`src/rtl/mips_pipe_pkg.sv`:
```
// Shared pipeline definitions for the hazard control unit.
// Holds the register-address width, the hazard controller state encoding,
// and the encoding of register $zero, which is never a true dependency.
package mips_pipe_pkg;

   localparam int unsigned REG_ADDR_W = 5;
   localparam logic [4:0]  REG_ZERO   = 5'd0;

   typedef enum logic [1:0] {
      RUN    = 2'b00,
      STALL  = 2'b01,
      HALTED = 2'b10
   } hcu_state_e;

endpackage

```
`src/rtl/hcu_hazard_detect.sv`:
```
// Combinational hazard detector for the ID stage.
// Returns the number of stall cycles the ID instruction requires (0..2).
// Ports:
//   i_id_rs, i_id_rt    source registers of the ID instruction
//   i_id_uses_rt        ID instruction reads rt
//   i_id_branch         ID instruction compares operands in ID (beq/bne)
//   i_exe_mem_read      EX instruction is a load
//   i_exe_reg_write     EX instruction writes a register
//   i_exe_reg_dst       EX destination register
//   i_mem_mem_read      MEM instruction is a load
//   i_mem_reg_dst       MEM destination register
//   o_n                 required stall cycles
module hcu_hazard_detect
   import mips_pipe_pkg::*;
#(
   parameter int unsigned ADDR_W = mips_pipe_pkg::REG_ADDR_W
) (
   input  logic [ADDR_W-1:0] i_id_rs,
   input  logic [ADDR_W-1:0] i_id_rt,
   input  logic              i_id_uses_rt,
   input  logic              i_id_branch,
   input  logic              i_exe_mem_read,
   input  logic              i_exe_reg_write,
   input  logic [ADDR_W-1:0] i_exe_reg_dst,
   input  logic              i_mem_mem_read,
   input  logic [ADDR_W-1:0] i_mem_reg_dst,
   output logic [1:0]        o_n
);

   logic w_match_exe;
   logic w_match_mem;

   assign w_match_exe = (i_exe_reg_dst != ADDR_W'(REG_ZERO)) &&
                        ((i_exe_reg_dst == i_id_rs) ||
                         (i_id_uses_rt && (i_exe_reg_dst == i_id_rt)));
   assign w_match_mem = (i_mem_reg_dst != ADDR_W'(REG_ZERO)) &&
                        ((i_mem_reg_dst == i_id_rs) ||
                         (i_id_uses_rt && (i_mem_reg_dst == i_id_rt)));

   // Later assignments only ever raise the count, so the largest value wins.
   always_comb begin
      o_n = '0;
      if (i_id_branch && i_mem_mem_read && w_match_mem)
         o_n = 2'd1;
      if (i_id_branch && i_exe_reg_write && !i_exe_mem_read && w_match_exe)
         o_n = 2'd1;
      if (i_exe_mem_read && w_match_exe)
         o_n = i_id_branch ? 2'd2 : 2'd1;
   end

endmodule

```
`src/rtl/hazard_control_unit.sv`:
```
// ID-stage hazard control unit with debug run/stall/halt control.
// Optional feature macro: HCU_STALL_COUNTER_EN (saturating stall-cycle counter;
// when undefined, O_HCU_StallCount is tied to zero).
// Ports:
//   CLK, RESET              clock, synchronous active-low reset
//   I_HCU_ID_*              ID instruction operands / branch info
//   I_HCU_EXE_*, I_HCU_MEM_* downstream destination and load info
//   I_HCU_Halt, I_HCU_Step  debug halt level and single-step pulse
//   O_HCU_PCWrite, O_HCU_IFID_Write, O_HCU_IFID_Flush,
//   O_HCU_IDEX_Bubble, O_HCU_PipeEnable   pipeline control
//   O_HCU_StallCount        bubble cycles since reset
module hazard_control_unit
   import mips_pipe_pkg::*;
#(
   parameter int unsigned CNT_WIDTH  = 16,
   parameter int unsigned REG_ADDR_W = mips_pipe_pkg::REG_ADDR_W
) (
   input  logic                  CLK,
   input  logic                  RESET,
   input  logic [REG_ADDR_W-1:0] I_HCU_ID_RS,
   input  logic [REG_ADDR_W-1:0] I_HCU_ID_RT,
   input  logic                  I_HCU_ID_UsesRT,
   input  logic                  I_HCU_ID_Branch,
   input  logic                  I_HCU_ID_BranchTaken,
   input  logic                  I_HCU_EXE_MemRead,
   input  logic                  I_HCU_EXE_RegWrite,
   input  logic [REG_ADDR_W-1:0] I_HCU_EXE_regDst,
   input  logic                  I_HCU_MEM_MemRead,
   input  logic [REG_ADDR_W-1:0] I_HCU_MEM_regDst,
   input  logic                  I_HCU_Halt,
   input  logic                  I_HCU_Step,
   output logic                  O_HCU_PCWrite,
   output logic                  O_HCU_IFID_Write,
   output logic                  O_HCU_IFID_Flush,
   output logic                  O_HCU_IDEX_Bubble,
   output logic                  O_HCU_PipeEnable,
   output logic [CNT_WIDTH-1:0]  O_HCU_StallCount
);

   hcu_state_e r_state;
   hcu_state_e w_state_next;
   logic [1:0] r_remaining;
   logic [1:0] w_remaining_next;
   logic [1:0] w_n;

   hcu_hazard_detect #(.ADDR_W(REG_ADDR_W)) u_detect (
      .i_id_rs         (I_HCU_ID_RS),
      .i_id_rt         (I_HCU_ID_RT),
      .i_id_uses_rt    (I_HCU_ID_UsesRT),
      .i_id_branch     (I_HCU_ID_Branch),
      .i_exe_mem_read  (I_HCU_EXE_MemRead),
      .i_exe_reg_write (I_HCU_EXE_RegWrite),
      .i_exe_reg_dst   (I_HCU_EXE_regDst),
      .i_mem_mem_read  (I_HCU_MEM_MemRead),
      .i_mem_reg_dst   (I_HCU_MEM_regDst),
      .o_n             (w_n)
   );

   always_ff @(posedge CLK) begin
      if (!RESET) begin
         r_state     <= RUN;
         r_remaining <= '0;
      end else begin
         r_state     <= w_state_next;
         r_remaining <= w_remaining_next;
      end
   end

   always_comb begin
      w_state_next      = r_state;
      w_remaining_next  = r_remaining;
      O_HCU_PCWrite     = 1'b0;
      O_HCU_IFID_Write  = 1'b0;
      O_HCU_IFID_Flush  = 1'b0;
      O_HCU_IDEX_Bubble = 1'b0;
      O_HCU_PipeEnable  = 1'b0;
      if (!RESET) begin
         O_HCU_IFID_Flush  = 1'b1;
         O_HCU_IDEX_Bubble = 1'b1;
         w_state_next      = RUN;
         w_remaining_next  = '0;
      end else begin
         case (r_state)
            RUN: begin
               if (w_n != 2'd0) begin
                  O_HCU_IDEX_Bubble = 1'b1;
                  O_HCU_PipeEnable  = 1'b1;
                  if (w_n == 2'd2) begin
                     w_state_next     = STALL;
                     w_remaining_next = 2'd1;
                  end
               end else begin
                  O_HCU_PCWrite    = 1'b1;
                  O_HCU_IFID_Write = 1'b1;
                  O_HCU_PipeEnable = 1'b1;
                  O_HCU_IFID_Flush = I_HCU_ID_BranchTaken;
                  if (I_HCU_Halt)
                     w_state_next = HALTED;
               end
            end
            STALL: begin
               // Branch operands are stale here, so a taken resolution is ignored.
               O_HCU_IDEX_Bubble = 1'b1;
               O_HCU_PipeEnable  = 1'b1;
               if (r_remaining <= 2'd1) begin
                  w_remaining_next = '0;
                  w_state_next     = RUN;
               end else begin
                  w_remaining_next = r_remaining - 2'd1;
               end
            end
            HALTED: begin
               // A step with a pending hazard issues one stall; the next step
               // re-evaluates, so a 2-cycle hazard takes two steps.
               if (I_HCU_Step) begin
                  O_HCU_PipeEnable = 1'b1;
                  if (w_n != 2'd0) begin
                     O_HCU_IDEX_Bubble = 1'b1;
                  end else begin
                     O_HCU_PCWrite    = 1'b1;
                     O_HCU_IFID_Write = 1'b1;
                     O_HCU_IFID_Flush = I_HCU_ID_BranchTaken;
                  end
               end
               if (!I_HCU_Halt)
                  w_state_next = RUN;
            end
            default: begin
               w_state_next     = RUN;
               w_remaining_next = '0;
            end
         endcase
      end
   end

`ifdef HCU_STALL_COUNTER_EN
   logic [CNT_WIDTH-1:0] r_stall_cnt;

   always_ff @(posedge CLK) begin
      if (!RESET)
         r_stall_cnt <= '0;
      else if (O_HCU_IDEX_Bubble && (r_stall_cnt != '1))
         r_stall_cnt <= r_stall_cnt + CNT_WIDTH'(1);
   end

   assign O_HCU_StallCount = r_stall_cnt;
`else
   assign O_HCU_StallCount = '0;
`endif

endmodule
```
`config.mk`:
```
export PLATFORM = asap7
export DESIGN_NAME = hazard_control_unit
export DESIGN_NICKNAME = d
export VERILOG_FILES = /design/src/rtl/mips_pipe_pkg.sv /design/src/rtl/hcu_hazard_detect.sv /design/src/rtl/hazard_control_unit.sv
export SDC_FILE = /design/constraint.sdc
export NUM_CORES = 1
export LEC_CHECK = 0
export BUFFER_PORTS_ARGS = -buffer_cell BUFx2_ASAP7_75t_R
export CAP_MARGIN = 30
export CORE_MARGIN = 1
export CORE_UTILIZATION = 44
export CORNER = TC
export CTS_CLUSTER_SIZE = 20
export DETAILED_ROUTE_END_ITERATION = 7
export PLACE_DENSITY = 0.91
export SLEW_MARGIN = 20
export SYNTH_ARGS = -nofsm -noshare
export SYNTH_HDL_FRONTEND = slang
export SYNTH_SLANG_ARGS = --single-unit
```
`constraint.sdc`:
```
# times in ps, capacitances in fF
create_clock -name CLK -period 210 [get_ports CLK]
set_input_delay 0 -clock CLK [delete_from_list [all_inputs] [get_ports CLK]]
set_output_delay 0 -clock CLK [all_outputs]
set_load 2 [all_outputs]
```
==> summary by stage <==
Run status
The run finished with clean final reports.

Synthesis
In this run the biggest area consumer among cell types represents 26.5% of the synthesized area. The cell type with the largest total area after synthesis is XNOR2x2. Ranked by total cell area, the synthesized netlist is headed by XNOR2x2 (27%), BUFx2 (12%), DFFHQNx1 (11%). For this run, the leading register cell type out of synthesis is DFFHQNx1. Counting distinct cell types in the post-synthesis netlist gives 29. The synthesized netlist cell count is 86.

The part of the Yosys area used for sequential elements is 11.3%. The share of flip-flops with an asynchronous set or reset is 0%. The synthesized design contains 4 register bits. The post-synthesis instance area is 10.3 µm². The commonest cells after synthesis are BUFx2 (17), XNOR2x2 (17), AND3x1 (5), INVx1 (5). After synthesis, the mean cell area works out to about 0.12 µm². The number of synthesis warnings is 1.

Placement
At the end of routability-driven placement, the weighted congestion stood at 0.504. The count of buffers added on input and output ports is 34. The post-placement cell area is 13.3 µm². The worst setup timing slack at the placement stage is 8.03 ps. After detailed placement, the design holds a cell count of about 150.

The HPWL after detailed placement is 230 µm.

GRT
The first-pass GRT wire length is 379 µm. The number of global-route vias before repair was 935. The global-route track usage on M3 is 15.0%.

The pin count of the biggest net entering global routing is 7. Global routing finished with a remaining overflow of 0. In the global route stage, overall resource usage came out at 6.77%. The routing usage on M4 is 5.62%. Global routing consumed, on the M2 layer, 9.39% of the routing resources.

The highest-utilization routing layer at the global route stage is M3.

CTS
The maximum count of clock buffers along a single path is 2. CTS built an H-tree with a depth of 1. The tree built by TritonCTS fans out to 4 sinks. The clock transition at the register clock pins on the worst setup and hold paths after CTS is 11 ps. The count of cells resized by post-cts repair is 0. The clock tree from TritonCTS is built.

The TritonCTS buffer count is 3. The later-pin clock latency in the skew report is 35 ps. The root cell of the clock tree is BUFx2.

Pwr
The worst-case IR drop observed on VDD is 3200 µV. Total power for the finished layout comes to 0.101 mW. The cell-internal power is 0.0677 mW. In this run the static leakage power is between 10 and 15 nW.

For this design the ratio of total power to cell area is 7400 nW/µm². The combinational group share of total power is between 50% and 60%. Net switching is 33.0% of the power. Sequential cells burn about a quarter of the power.

The analysis attributes to net switching a power of 0.0334 mW. Of the total power, the clock network draws a little under a quarter.

Route
Dividing the detail-routed wire length by the instance count gives 1.53 µm. After detailed routing, the wire length on M2 is 67 µm. After detailed routing, the M4 layer carries 35 µm of wire. The average vias per placed instance is approximately 5.4. The detailed router's first-iteration violation count is 6. The count of antenna-violating nets left after detailed routing is 0. The pre-antenna-repair detailed-routing pass consisted of 2 iterations. For this block, the routed nets add up to 243 µm of wire. The routed layout has 861 vias.

The M3 wire length is 124 µm. The DRC violations left is 0.

Floorplan
The die boundary height is 6.83 µm. In this run the standard cell core region covers 22.1 µm². The total die area is 46.7 µm². The floorplan has 17 rows.

The initial cell density of the core is 46.6%. 51 I/O pins were placed. The overall die width is 6.83 µm.

Timing
The transition time at the pin with the least slew margin is about 34 ps. The slack of the critical path is roughly 8.1 ps. Measured against its own limit, the worst slew margin works out to 89.3%. Setup repair after global routing left no endpoint under its margin. For this run, the top clock speed supported by timing is a little under 5 GHz. The number of setup violations in the final report is 0. The setup TNS is 0 ps.

The final cycle utilization of the critical path is 96.1%. The setup skew after layout is about 2 ps. The smallest clock period supported by the final layout is computed as 202 ps. The final-report hold violation count is 0. The total count of max-transition violations in the final report came to 0.

Setup path
The number of cells on the worst reg-to-reg path is 4. Along the worst path, the maximum fanout reaches 4. STA puts the critical path data required time at 210 ps. The arrival time at the worst endpoint is roughly 200 ps. The endpoint kind of the worst setup timing path is an output pin. The worst setup path is launched from a primary input. The kind of critical path is in2out.

Flow run
The max capacitance violation total is 0.

Finish
The number of antenna diodes in the final layout is 0. The final layout net count is approximately 160. The ratio of cells with drive above 1 in the final layout is a little under three fifths. The post-route standard cell area excluding fillers is 13.7 µm². After the flow finishes, the layout carries non-filler instances totaling between 150 and 200.

Compared with the post-synthesis result, the final layout area differs by 32.9%.

Min path
The worst hold path belongs to the class in2reg. The worst hold path passes through 3 cells.
-- critical path, stage by stage --
cell,delay (ps)
BUFx2,19
XNOR2x2,36
AND3x1,16
AO33x2,44
AO221x1,38
AO21x2,26
BUFx2,21
-- flip-flops by register name, indices dropped and copies added, names as in the netlist --
name and count:
r_state 2, r_remaining 2
-- power groups by stage --
stage | logic [mW] | clock network (mW) | registers (mW)
2_1_floorplan | 0.0387 | 0 | 0.0245
3_3_place_gp | 0.0522 | 0 | 0.0241
3_5_place_dp | 0.0532 | 0 | 0.0241
4_1_cts | 0.0537 | 0.0232 | 0.0237
5_1_grt | 0.0558 | 0.0250 | 0.0237
6_report | 0.0537 | 0.0237 | 0.0236
-- cell type report --
type                            count  area (µm²)
Tap cell                           34       0.991
Sequential cell                     4        1.17
Timing Repair Buffer               40        2.99
Inverter                            5       0.219
Tie cell                           16       0.700
Fill cell                         140        8.40
Clock buffer                        3       0.219
Multi-Input combinational cell     57        7.38
-- worst paths after layout --
| path | from | to | slack (ps) |
|---|---|---|---|
| worst max-delay path | I_HCU_EXE_regDst[2] | O_HCU_IDEX_Bubble | 8 |
| worst min-delay path | RESET | r_remaining[1] | 5 |
| worst max register to register | r_state[0] | r_remaining[0] | 34 |
| worst min register to register | r_remaining[1] | r_remaining[1] | 59 |
-- what timing repair did --
action                                  4_1_cts  5_1_grt
setup buffers                                 1        0
endpoints found under the hold margin         1        0
endpoints found under the setup margin        1        0
hold buffers                                  1        0
-- layer usage --
metal,vias to the layer above,share of wire [%]
M4,22,14
M7,-,0
M1,344,-
M3,66,51
M5,0,6.2
M2,429,28
M6,0,0
-- logic make-up after synthesis --
group | after synthesis | share of synthesized area (%)
buffers and inverters | 24 | 16.5
AND/OR/NAND/NOR | 20 | 19.7
XOR/XNOR | 20 | 31.6
flip-flops | 4 | 11.3
other | 1 | 0.426
AO/OA/AOI/OAI | 17 | 20.4
-- through the flow --
stage	utilization, %	hold slack (ps)
finish	61.9	5.46
global route	61.9	6.70
CTS	61.9	5.65
detailed placement	60.2	35.2
global placement	60.2	35.0
floorplan	-	6.58
-- cell usage in the layout, fill, tap and decap left out, types with 4 or more instances in the layout --
cell type  instances
AND2x2             4
AND3x1             5
AO21x1             4
BUFx2             38
BUFx3              5
DFFHQNx1           4
INVx1              5
TIELOx1           16
XNOR2x2           17
(Power assumes the default switching activity.)
